`src/rtl/freq_scan_sched.sv`:
```
// Periodic four-channel frequency snapshot with window alarms, streamed one record per handshake.
// Optional FREQ_SCAN_SKIP_UNCHANGED_EN suppresses records identical to the last one sent per channel.
module freq_scan_sched #(
    parameter int unsigned CLK_FREQ    = 20_000_000,
    parameter int unsigned SCAN_PERIOD = CLK_FREQ / 10
) (
    input  logic        clk,
    input  logic        rst_n,
    input  logic        scan_en,
    input  logic [79:0] freq_in,
    input  logic [19:0] freq_lo,
    input  logic [19:0] freq_hi,
    output logic        out_valid,
    input  logic        out_ready,
    output logic [1:0]  out_ch,
    output logic [19:0] out_freq,
    output logic        out_alarm,
    output logic [3:0]  alarm_flags,
    output logic        scan_done,
    output logic        overrun
);

    typedef enum logic [2:0] {
        ST_IDLE,
        ST_WAIT,
        ST_LATCH,
        ST_SEND,
        ST_DONE
    } state_t;

    localparam logic [23:0] CNT_LAST = 24'(SCAN_PERIOD - 1);

    state_t            state_q, state_d;
    logic [23:0]       cnt_q, cnt_d;
    logic [1:0]        idx_q, idx_d;
    logic [3:0][19:0]  snap_q, snap_d;
    logic [3:0]        alarm_q, alarm_d;
    logic              overrun_q, overrun_d;

    logic [3:0][19:0]  freq_arr;
    logic              tick;
    logic [19:0]       cur_freq;
    logic              cur_alarm;
    logic              skip_cur;
    logic              hs;

    assign freq_arr  = freq_in;
    assign tick      = (state_q != ST_IDLE) && (cnt_q == CNT_LAST);
    assign cur_freq  = snap_q[idx_q];
    assign cur_alarm = alarm_q[idx_q];
    assign hs        = out_valid && out_ready;

`ifdef FREQ_SCAN_SKIP_UNCHANGED_EN
    logic [3:0][19:0]  last_freq_q, last_freq_d;
    logic [3:0]        last_alarm_q, last_alarm_d;
    logic              send_all_q, send_all_d;

    assign skip_cur = (state_q == ST_SEND) && !send_all_q
                      && (cur_freq == last_freq_q[idx_q])
                      && (cur_alarm == last_alarm_q[idx_q]);

    always_comb begin
        last_freq_d  = last_freq_q;
        last_alarm_d = last_alarm_q;
        send_all_d   = send_all_q;
        if (hs) begin
            last_freq_d[idx_q]  = cur_freq;
            last_alarm_d[idx_q] = cur_alarm;
        end
        // Any pass through IDLE invalidates the history until one full scan has gone out.
        if (state_q == ST_IDLE) begin
            send_all_d = 1'b1;
        end else if (state_q == ST_DONE) begin
            send_all_d = 1'b0;
        end
    end

    always_ff @(posedge clk or negedge rst_n) begin
        if (!rst_n) begin
            last_freq_q  <= '0;
            last_alarm_q <= '0;
            send_all_q   <= 1'b0;
        end else begin
            last_freq_q  <= last_freq_d;
            last_alarm_q <= last_alarm_d;
            send_all_q   <= send_all_d;
        end
    end
`else
    assign skip_cur = 1'b0;
`endif

    always_comb begin
        state_d   = state_q;
        cnt_d     = cnt_q;
        idx_d     = idx_q;
        snap_d    = snap_q;
        alarm_d   = alarm_q;
        overrun_d = overrun_q;

        if (state_q == ST_IDLE) begin
            cnt_d = '0;
        end else if (tick) begin
            cnt_d = '0;
        end else begin
            cnt_d = cnt_q + 24'd1;
        end

        // A tick that lands outside WAIT is dropped and only recorded here.
        if (state_q == ST_IDLE) begin
            overrun_d = 1'b0;
        end else if (tick && (state_q != ST_WAIT)) begin
            overrun_d = 1'b1;
        end

        case (state_q)
            ST_IDLE: begin
                if (scan_en) begin
                    state_d = ST_WAIT;
                end
            end
            ST_WAIT: begin
                if (!scan_en) begin
                    state_d = ST_IDLE;
                    cnt_d   = '0;
                end else if (tick) begin
                    state_d = ST_LATCH;
                end
            end
            ST_LATCH: begin
                // The window is folded into the alarm bits here, so it needs no separate copy.
                snap_d = freq_arr;
                for (int unsigned i = 0; i < 4; i++) begin
                    alarm_d[i] = (freq_arr[i] < freq_lo) || (freq_arr[i] > freq_hi);
                end
                idx_d   = 2'd0;
                state_d = ST_SEND;
            end
            ST_SEND: begin
                if (hs || skip_cur) begin
                    if (idx_q == 2'd3) begin
                        state_d = ST_DONE;
                    end else begin
                        idx_d = idx_q + 2'd1;
                    end
                end
            end
            ST_DONE: begin
                if (scan_en) begin
                    state_d = ST_WAIT;
                end else begin
                    state_d = ST_IDLE;
                    cnt_d   = '0;
                end
            end
            default: begin
                state_d = ST_IDLE;
                cnt_d   = '0;
            end
        endcase
    end

    always_ff @(posedge clk or negedge rst_n) begin
        if (!rst_n) begin
            state_q   <= ST_IDLE;
            cnt_q     <= '0;
            idx_q     <= '0;
            snap_q    <= '0;
            alarm_q   <= '0;
            overrun_q <= 1'b0;
        end else begin
            state_q   <= state_d;
            cnt_q     <= cnt_d;
            idx_q     <= idx_d;
            snap_q    <= snap_d;
            alarm_q   <= alarm_d;
            overrun_q <= overrun_d;
        end
    end

    assign out_valid   = (state_q == ST_SEND) && !skip_cur;
    assign out_ch      = idx_q;
    assign out_freq    = cur_freq;
    assign out_alarm   = cur_alarm;
    assign alarm_flags = alarm_q;
    assign scan_done   = (state_q == ST_DONE);
    assign overrun     = overrun_q;

endmodule

```
`config.mk`:
```
export PLATFORM = asap7
export DESIGN_NAME = freq_scan_sched
export DESIGN_NICKNAME = d
export VERILOG_FILES = /design/src/rtl/freq_scan_sched.sv
export SDC_FILE = /design/constraint.sdc
export NUM_CORES = 1
export LEC_CHECK = 0
export ABC_CLOCK_PERIOD_IN_PS = 845
export BUFFER_PORTS_ARGS = -buffer_cell BUFx2_ASAP7_75t_R
export CORE_MARGIN = 1
export CORE_UTILIZATION = 25
export CORNER = TC
export CTS_CLUSTER_DIAMETER = 25
export DETAILED_ROUTE_END_ITERATION = 12
export PLACE_DENSITY = 0.44
export SYNTH_ARGS = -nofsm -noshare
export SYNTH_HDL_FRONTEND = slang
export SYNTH_SLANG_ARGS = --single-unit
```
`constraint.sdc`:
```
# times in ps, capacitances in fF
create_clock -name clk -period 845 [get_ports clk]
set_clock_uncertainty 10 [all_clocks]
set_input_delay 84.5 -clock clk [delete_from_list [all_inputs] [get_ports clk]]
set_output_delay 84.5 -clock clk [all_outputs]
set_load 0.5 [all_outputs]
```
==> results of run 1 <==
[flip-flops by register name, summed over array words and instances, names as in the netlist]
register and cells:
snap_q 80, cnt_q 24, alarm_flags 4, state_q 3, out_ch 2, overrun 1
[final cells by class]
class | count | share of cell area (%)
clock buffers | 28 | 4.13
clock inverters | 3 | 0.135
inverters | 133 | 3.60
multi-input cells | 766 | 52.0
flip-flops and latches | 114 | 26.8
well taps | 172 | 3.10
tie cells | 114 | 3.09
repair buffers | 158 | 7.22
[through the flow]
stage	cell area (um^2)	power [mW]	util, %	cells
3_3_place_gp	155	0.191	28.5	1457
5_1_grt	162	0.443	29.8	1488
2_1_floorplan	142	0.157	-	1180
6_report	162	0.429	29.8	1488
3_5_place_dp	155	0.191	28.5	1457
4_1_cts	162	0.433	29.8	1488
[metal layers]
metal / vias to the layer above / routed length [um] / GRT usage (%)
M4: 150 / 255 / 1.76
M6: 0 / 0 / 0
M1: 4081 / - / -
M2: 6240 / 1770 / 18.7
M7: - / 0 / 0
M3: 567 / 1970 / 14.9
M5: 0 / 213 / 2.92
[power breakdown]
part           total, mW  switching (mW)  leakage, nW  internal, mW
sequential        0.0904        0.000808         16.2        0.0896
combinational     0.0985          0.0513         98.5        0.0472
clock              0.240          0.0774         10.4         0.163
[how the worst max path moves through the flow]
stage | startpoint | endpoint | slack, ps | depth (start not counted)
after floorplan | cnt_q[0] | cnt_q[23] | 411 | 8
after global placement | out_ch[1] | out_freq[11] | 361 | 4
after detailed placement | out_ch[1] | out_freq[8] | 355 | 4
after CTS | out_ch[1] | out_freq[8] | 270 | 4
after global routing | out_ch[1] | out_freq[10] | 250 | 4
final | out_ch[1] | out_freq[9] | 283 | 4
[kinds of logic after synthesis]
family / Yosys count / synth area share, %
buf+inv: 186 / 7.08
fa+ha+maj: 32 / 3.07
xor+xnor: 87 / 10.2
simple gates: 295 / 19.5
flops: 114 / 31.6
other cells: 1 / 0.0320
compound gates: 352 / 28.5
[synth_stat cells, types with 2 or more instances]
master                   count
AO221x1_ASAP7_75t_R         14
AND3x1_ASAP7_75t_R          34
OA21x2_ASAP7_75t_R          22
AOI22x1_ASAP7_75t_R         15
OR3x1_ASAP7_75t_R           11
AND5x1_ASAP7_75t_R           8
AO21x1_ASAP7_75t_R         149
NAND2x1_ASAP7_75t_R         69
AOI21x1_ASAP7_75t_R         14
AOI211x1_ASAP7_75t_R         4
OAI22x1_ASAP7_75t_R          2
OR5x1_ASAP7_75t_R            4
AND4x1_ASAP7_75t_R          10
OA22x2_ASAP7_75t_R           7
XNOR2x2_ASAP7_75t_R         63
AO222x2_ASAP7_75t_R          4
OR2x2_ASAP7_75t_R           12
NAND3x1_ASAP7_75t_R          2
AO22x1_ASAP7_75t_R          37
BUFx2_ASAP7_75t_R           52
AND2x2_ASAP7_75t_R          68
OA31x2_ASAP7_75t_R           3
MAJx2_ASAP7_75t_R           32
OAI21x1_ASAP7_75t_R         11
INVx1_ASAP7_75t_R          133
OA222x2_ASAP7_75t_R          4
NOR2x1_ASAP7_75t_R          64
XOR2x2_ASAP7_75t_R          24
OR4x1_ASAP7_75t_R           11
OA211x2_ASAP7_75t_R         65
DFFASRHQNx1_ASAP7_75t_R    114
[critical path: cells and delay by family, from the launching register on]
family	cells	cell delay, ps
compound gates	2	108
buf+inv	2	135
flops	1	136
==> reports/results.ini, run 1 <==
[worst_setup_path]
worst-endpoint-required_ps=751
crit_type=reg2out
start_kind=flip-flop
critPathCaptureType=output port
cp_max_fo=24
reg2regPathDepth=7
reg_to_reg_endpoint=cnt_q[23]
worst_path_max_delay_cell=DFFASRHQNx1_ASAP7_75t_R
r2r_start=cnt_q[0]
cp.arrival_ps=467
critical_path.max_stage_delay_ps=136
crit_chain=INVx1 > OA211x2 > AO21x1 > BUFx2
timing.reg2reg.setup_slack_ps=386

[logic_synthesis]
synth_largest_type_area_fraction_pct=31.6
netlist-cell-type-count=36
post_synth_instance_area_um2=137
commonest_register_cell_after_synthesis=DFFASRHQNx1_ASAP7_75t_R
avgSynthCellArea_um2=0.128
yosys.area.top_type=DFFASRHQNx1_ASAP7_75t_R
synthTopCellsByArea=DFFASRHQNx1_ASAP7_75t_R 32%, AO21x1_ASAP7_75t_R 9.5%, XNOR2x2_ASAP7_75t_R 7.4%
synth_sequential_area_ratio_pct=31.6
synth.yosys.warnings=1
post_synthesis_sequential_element_count=114
syn-instance-count=1067
share_of_synthesized_flip_flops_with_an_asynchronous_set_or_reset_pct=100

[placed_design]
io_buffer_count=153
gp_congestion=0.568
post-place-ws_ps=355
detailed_place_hpwl_mm=3.30

[clock_network]
htree_num_levels=4
clock-sinks=114
clock_tree_from_tritoncts=done
ctsHoldBuffers=0
clk_latency_ps=79
clock_tree.root_cell=BUFx8_ASAP7_75t_R
clock_tree_buffer_depth=2
cts_buffers=17
post-cts-setup-buffers=0
post_cts_resized=0
clkTransAtPathRegs_ps=11

[sta]
worst_hold_slack_ps=7.38
unrepaired_setup_endpoints_after_global_routing=false
timing.final.hold_violations=0
setup_total_negative_slack_ps=0
fin_ws_ps=283
worst_slew_margin_rel_pct=22.5
timing.final.crit_share_pct=66.5
setup_viol_count_final=0
slew_violations=0
fmax_ghz=1.78
worst_pin_slew_ps=248
period_minus_ws_final_ps=562

[floorplan]
dieWidth_um=25.4
die_h_um=25.4
row_count=86
initial_core_util_pct=25.3
top_level_ports=154
floorplan.die_area_um2=645
design.core.area_um2=542

[pwr]
pd_cells_nw_per_um2=2660
p_leak_nw=125
vdd_drop_max_mv=1.49

[detailed_routing]
totalWireLength_mm=4.22
routed_via_density=7.42
post-route-drc-count=0
drt_first_iter_violations=285
antenna_left=0
detailedRoute.firstPassIterationCount=4
wl_per_cell_um=2.83
dr_total_vias=11000

[cells_and_area]
final_common_cell=BUFx2_ASAP7_75t_R
num_antenna_cells=0
regArea_um2=43.2
filler_cell_count=2650
final_layout_size_suffix_gt1_share_pct=37.5
nets=1428
areaGrowthSynthToFinish_pct=18.0
final_cell_mix=158 x BUFx2_ASAP7_75t_R, 149 x AO21x1_ASAP7_75t_R, 133 x INVx1_ASAP7_75t_R
multi_input_area_um2=83.9

[status]
run_status=complete, no violations

[hold_path]
hold_path.class=in2async

[grt]
first_global_vias=9955
globalRouteOverflowTotal=0
global_route_wire_length_before_repair_mm=6.05
globalRouteTotalUtil_pct=7.81
grt_start_max_net_pins=87

[run]
timing.max_cap.violations=0

No activity file was read; power rests on OpenSTA's default activity.
==> run 2, diff against run 1 <==
Settings changed: ABC_CLOCK_PERIOD_IN_PS 845 to 530.
Clock period 845 ps to 530 ps, I/O delays scaled along.
==> run 2 against run 1 <==
Net effect:
- the run now ends with negative hold slack unresolved
- sequential power grew 59%
- via count grew 2.1%
- routed wire length shrank 2.5%
- power grew 64%
- final area grew 2.4%
- sequential share of layout area shrank 0.62 points
- global-route usage shrank 0.12 points
- combinational power grew 64%
- worst hold slack lost 10 ps
- critical path type unchanged
- critical endpoint is now out_freq[6]
- largest power group unchanged
==> reports/results.ini, run 2 (same netlist as run 1, synthesis figures left out) <==
[clock_network]
clk_latency_ps=78
clock_tree_buffer_depth=2
htree_num_levels=4
clock_tree.root_cell=BUFx8_ASAP7_75t_R
clock-sinks=114
cts_buffers=17
clkTransAtPathRegs_ps=12
post_cts_resized=0
clock_tree_from_tritoncts=done

[detailed_routing]
antenna_left=0
route.m4.wl_um=221
detailedRoute.firstPassIterationCount=4
drt_first_iter_violations=166
wl_m2_mm=1.74
dr_total_vias=11300
wl_per_cell_um=2.68
wl_m3_mm=1.99
routed_via_density=7.35
post-route-drc-count=0
totalWireLength_mm=4.11

[grt]
globalRouteTotalUtil_pct=7.70
first_global_vias=10300
global_route_wire_length_before_repair_mm=6.03
grt_start_max_net_pins=87
globalRouteOverflowTotal=0

[pwr]
p_sw_mw=0.213
vdd_drop_max_mv=2.71
p_leak_nw=130
power_switching_share_pct=30.4
share_comb_of_total_power_pct=23.1
share_seq_of_total_power_pct=20.5
intPower_mw=0.488
clkPwrFrac_pct=56.4
pd_cells_nw_per_um2=4240

[cells_and_area]
regMostFlops=snap_q
final_common_cell=BUFx2_ASAP7_75t_R
filler_cell_count=2637
final_cell_mix=196 x BUFx2_ASAP7_75t_R, 149 x AO21x1_ASAP7_75t_R, 133 x INVx1_ASAP7_75t_R
nets=1473
areaGrowthSynthToFinish_pct=20.8
final_layout_size_suffix_gt1_share_pct=39.6
largest_register_ffs=80
num_antenna_cells=0

[sta]
timing.final.hold_violations=1
unrepaired_setup_endpoints_after_global_routing=false
worst_slew_margin_rel_pct=13.1
fmax_ghz=2.26
period_minus_ws_final_ps=442
worst_pin_slew_ps=278
worst_hold_slack_ps=-2.72
fin_ws_ps=88.3
timing.final.crit_share_pct=83.3
slew_violations=0
setup_total_negative_slack_ps=0
setup_viol_count_final=0

[placed_design]
detailed_place_hpwl_mm=3.20
io_buffer_count=153
gp_congestion=0.563
post-place-ws_ps=99.4

[floorplan]
design.core.area_um2=542
row_count=86
dieWidth_um=25.4
floorplan.die_area_um2=645
die_h_um=25.4
top_level_ports=154
initial_core_util_pct=25.3

[worst_setup_path]
reg_to_reg_endpoint=cnt_q[23]
start_kind=flip-flop
critPathCaptureType=output port
cp.arrival_ps=379
worst-endpoint-required_ps=467
timing.reg2reg.setup_slack_ps=97
crit_type=reg2out
reg2regPathDepth=7
cp_max_fo=86
r2r_start=cnt_q[0]

[hold_path]
hold_path.class=in2async

[status]
violations_in_the_final_reports=negative hold slack
run_status=finished, violations left

[run]
timing.max_cap.violations=0

[run 2: cell types whose count changed in the layout (fill, tap and decap cells not counted), sizes merged]
cell | previous run | this run
BUF | 186 | 229
INV | 136 | 139
[run 2: layer usage]
| metal | vias up | part of all wire [%] | global-route usage, % |
|---|---|---|---|
| M1 | 4172 | - | - |
| M2 | 6425 | 42 | 18.0 |
| M3 | 529 | 48 | 15.5 |
| M4 | 144 | 5.4 | 1.70 |
| M5 | 0 | 3.9 | 2.26 |
| M6 | 0 | 0 | 0 |
| M7 | - | 0 | 0 |
[run 2: power by group through the flow]
stage                     registers (mW)  logic (mW)  clock network, mW
final                              0.144       0.162              0.395
after global routing               0.144       0.171              0.411
after CTS                          0.144       0.163              0.402
after detailed placement           0.147       0.158                  0
after global placement             0.147       0.157                  0
after floorplan                    0.147       0.104                  0
[run 2: metrics by stage]
stage / instance area, um^2 / instances / hold WS, ps / utilization, % / total power, mW
after floorplan: 142 / 1180 / 21.8 / - / 0.251
after global placement: 155 / 1461 / 59.7 / 28.7 / 0.304
after detailed placement: 155 / 1461 / 59.9 / 28.7 / 0.305
after CTS: 165 / 1534 / 2.20 / 30.5 / 0.709
after global routing: 165 / 1534 / 1.10 / 30.5 / 0.726
final: 165 / 1534 / -2.72 / 30.5 / 0.702
[run 2: critical path: stages, from the launching register on]
cell	delay, ps
DFFASRHQNx1_ASAP7_75t_R	59
BUFx6f_ASAP7_75t_R	35
OA211x2_ASAP7_75t_R	80
AO21x1_ASAP7_75t_R	26
BUFx2_ASAP7_75t_R	20
[run 2: worst max-delay path by stage]
stage	start	end	slack, ps	cells past startpoint
final	out_ch[0]	out_freq[6]	88	4
after global routing	cnt_q[0]	cnt_q[23]	84	7
after CTS	cnt_q[0]	cnt_q[23]	97	7
after detailed placement	cnt_q[0]	cnt_q[23]	99	7
after global placement	cnt_q[0]	cnt_q[23]	101	7
after floorplan	cnt_q[0]	cnt_q[23]	96	8
[run 2: layout make-up]
cell class / count / area (um^2) / share of cell area (%)
multi-input combinational: 766 / 83.9 / 50.8
timing repair buffer: 203 / 15.2 / 9.21
clock buffer: 26 / 6.69 / 4.05
sequential: 114 / 43.2 / 26.1
tie: 114 / 4.99 / 3.02
inverter: 133 / 5.82 / 3.52
clock inverter: 6 / 0.481 / 0.291
tap: 172 / 5.02 / 3.03
[run 2: what timing repair did]
item / 4_1_cts / 5_1_grt
hold endpoints to repair: 50 / 0
hold buffers: 41 / 0
setup buffers: 0 / 0
setup endpoints to repair: 0 / 0
==> run 3, diff against run 2 <==
Settings changed: ABC_CLOCK_PERIOD_IN_PS 530 to 380, PLACE_DENSITY 0.44 to 0.46.
Clock period 530 ps to 380 ps, I/O delays scaled along.
==> run 3 against run 2 <==
Net effect:
- the run now ends clean
- utilization is 1.3 points higher
- final cell count is 5.9% higher
- via count increased by 3.0%
- sequential power up 39%
- first-iteration DRC count increased by 37%
- non-clock buffer count rose by 90
- register-to-register slack got worse by 85 ps
- setup slack lost 77 ps
- global-route usage up 0.061 points
- power is 41% higher
- routed wire length rose by 2.0%
- sequential cell count stayed put
- largest power group unchanged
==> reports/results.ini, run 3 (same netlist as run 1, synthesis figures left out) <==
[status]
run_status=complete, no violations

[placed_design]
gp_congestion=0.564
io_buffer_count=153
detailed_place_hpwl_mm=3.27

[detailed_routing]
dr_total_vias=11600
drt_first_iter_violations=227
totalWireLength_mm=4.20
post-route-drc-count=0
detailedRoute.firstPassIterationCount=4
routed_via_density=7.15
antenna_left=0
wl_per_cell_um=2.58

[clock_network]
cts_buffers=17
post-cts-setup-buffers=0
htree_num_levels=4
clock_tree_buffer_depth=2
clock-sinks=114
clock_tree_from_tritoncts=done
clock_tree.root_cell=BUFx8_ASAP7_75t_R
clk_latency_ps=78
clkTransAtPathRegs_ps=12

[floorplan]
row_count=86
top_level_ports=154
floorplan.die_area_um2=645
design.core.area_um2=542
die_h_um=25.4
initial_core_util_pct=25.3
dieWidth_um=25.4

[grt]
globalRouteTotalUtil_pct=7.76
first_global_vias=10400
globalRouteOverflowTotal=0
grt_start_max_net_pins=99
global_route_wire_length_before_repair_mm=6.12

[pwr]
p_leak_nw=140
pd_cells_nw_per_um2=5740
share_comb_of_total_power_pct=24.4
p_total_mw=0.991
power_switching_share_pct=31.5
vdd_drop_max_mv=3.32
p_sw_mw=0.312
intPower_mw=0.679
clkPwrFrac_pct=55.4
share_seq_of_total_power_pct=20.2

[cells_and_area]
nets=1563
areaGrowthSynthToFinish_pct=26.1
num_antenna_cells=0
regMostFlops=snap_q
final_standard_cell_utilization_of_the_core_pct=31.9
final_common_cell=BUFx2_ASAP7_75t_R
final_layout_size_suffix_gt1_share_pct=43.4
final_cell_mix=260 x BUFx2_ASAP7_75t_R, 149 x AO21x1_ASAP7_75t_R, 133 x INVx1_ASAP7_75t_R
largest_register_ffs=80

[sta]
setup_total_negative_slack_ps=0
slew_violations=0
timing.final.crit_share_pct=96.9
worst_pin_slew_ps=220
period_minus_ws_final_ps=368
worst_slew_margin_rel_pct=31.2
timing.final.hold_violations=0
unrepaired_setup_endpoints_after_global_routing=false
fmax_ghz=2.72
setup_viol_count_final=0

[worst_setup_path]
reg2regPathDepth=7
timing.reg2reg.setup_slack_ps=12
cp-endpoint=cnt_q[23]
launching_instance_or_port_of_the_critical_path=cnt_q[5]
cp_max_fo=4
r2r_start=cnt_q[5]
critPathCaptureType=flip-flop
worst-endpoint-required_ps=428
reg_to_reg_endpoint=cnt_q[23]
cp.arrival_ps=416
start_kind=flip-flop
crit_type=reg2reg

[run]
timing.max_cap.violations=0

[hold_path]
hold_path.class=in2async

==> run 3: critical path, stage by stage, from the launching register on <==
cell and delay, ps:
DFFASRHQNx1_ASAP7_75t_R 61, OR4x1_ASAP7_75t_R 52, OR4x1_ASAP7_75t_R 45, OR5x1_ASAP7_75t_R 52
OR4x1_ASAP7_75t_R 39, OR3x1_ASAP7_75t_R 34, XOR2x2_ASAP7_75t_R 37, AND2x4_ASAP7_75t_R 18
==> run 3: worst min-delay path by stage <==
| stage | from | to | slack (ps) | cells past startpoint |
|---|---|---|---|---|
| global placement | rst_n | snap_q[0] | 35 | 1 |
| detailed placement | rst_n | snap_q[0] | 35 | 1 |
| CTS | freq_in[56] | snap_q[56] | 0.06 | 3 |
| global route | freq_in[76] | snap_q[76] | 2 | 3 |
| floorplan | rst_n | alarm_flags[0] | 7 | 0 |
| finish | rst_n | cnt_q[13] | 1 | 4 |
==> run 3: area by class of cell <==
class / instances / area, um^2
clock buffers: 23 / 6.31
flip-flops and latches: 114 / 43.2
tie cells: 114 / 4.99
fillers: 2583 / 369
inverters: 133 / 5.82
multi-input cells: 766 / 83.9
clock inverters: 9 / 0.846
repair buffers: 293 / 22.6
well taps: 172 / 5.02
==> run 3: per-stage QoR <==
| step | std cells | setup slack (ps) | area, um^2 | hold WS [ps] |
|---|---|---|---|---|
| 6_report | 1624 | 11.8 | 173 | 1.46 |
| 5_1_grt | 1624 | 2.71 | 173 | 1.53 |
| 4_1_cts | 1624 | 10.5 | 173 | 0.0574 |
| 3_5_place_dp | 1485 | 17.1 | 158 | 34.6 |
| 3_3_place_gp | 1485 | 19.6 | 158 | 34.8 |
| 2_1_floorplan | 1180 | -46.1 | 142 | 6.84 |
==> run 3: power by group through the flow <==
stage / clock network [mW] / registers (mW) / logic (mW)
after floorplan: 0 / 0.205 / 0.145
after CTS: 0.556 / 0.200 / 0.242
after global placement: 0 / 0.205 / 0.223
after global routing: 0.568 / 0.200 / 0.253
after detailed placement: 0 / 0.205 / 0.223
final: 0.549 / 0.200 / 0.241
==> run 3: per-layer routing <==
layer / wire length (um) / global-route usage [%] / vias up
M1: - / - / 4352
M2: 1690 / 17.9 / 6507
M4: 302 / 1.98 / 140
M7: 0 / 0 / -
M3: 2040 / 15.6 / 605
M5: 158 / 2.19 / 0
M6: 0 / 0 / 0
==> run 3: what timing repair did <==
action,in CTS,in global routing
hold buffers,107,0
endpoints found under the setup margin,0,4
resized for setup,0,1
hold endpoints to repair,89,0
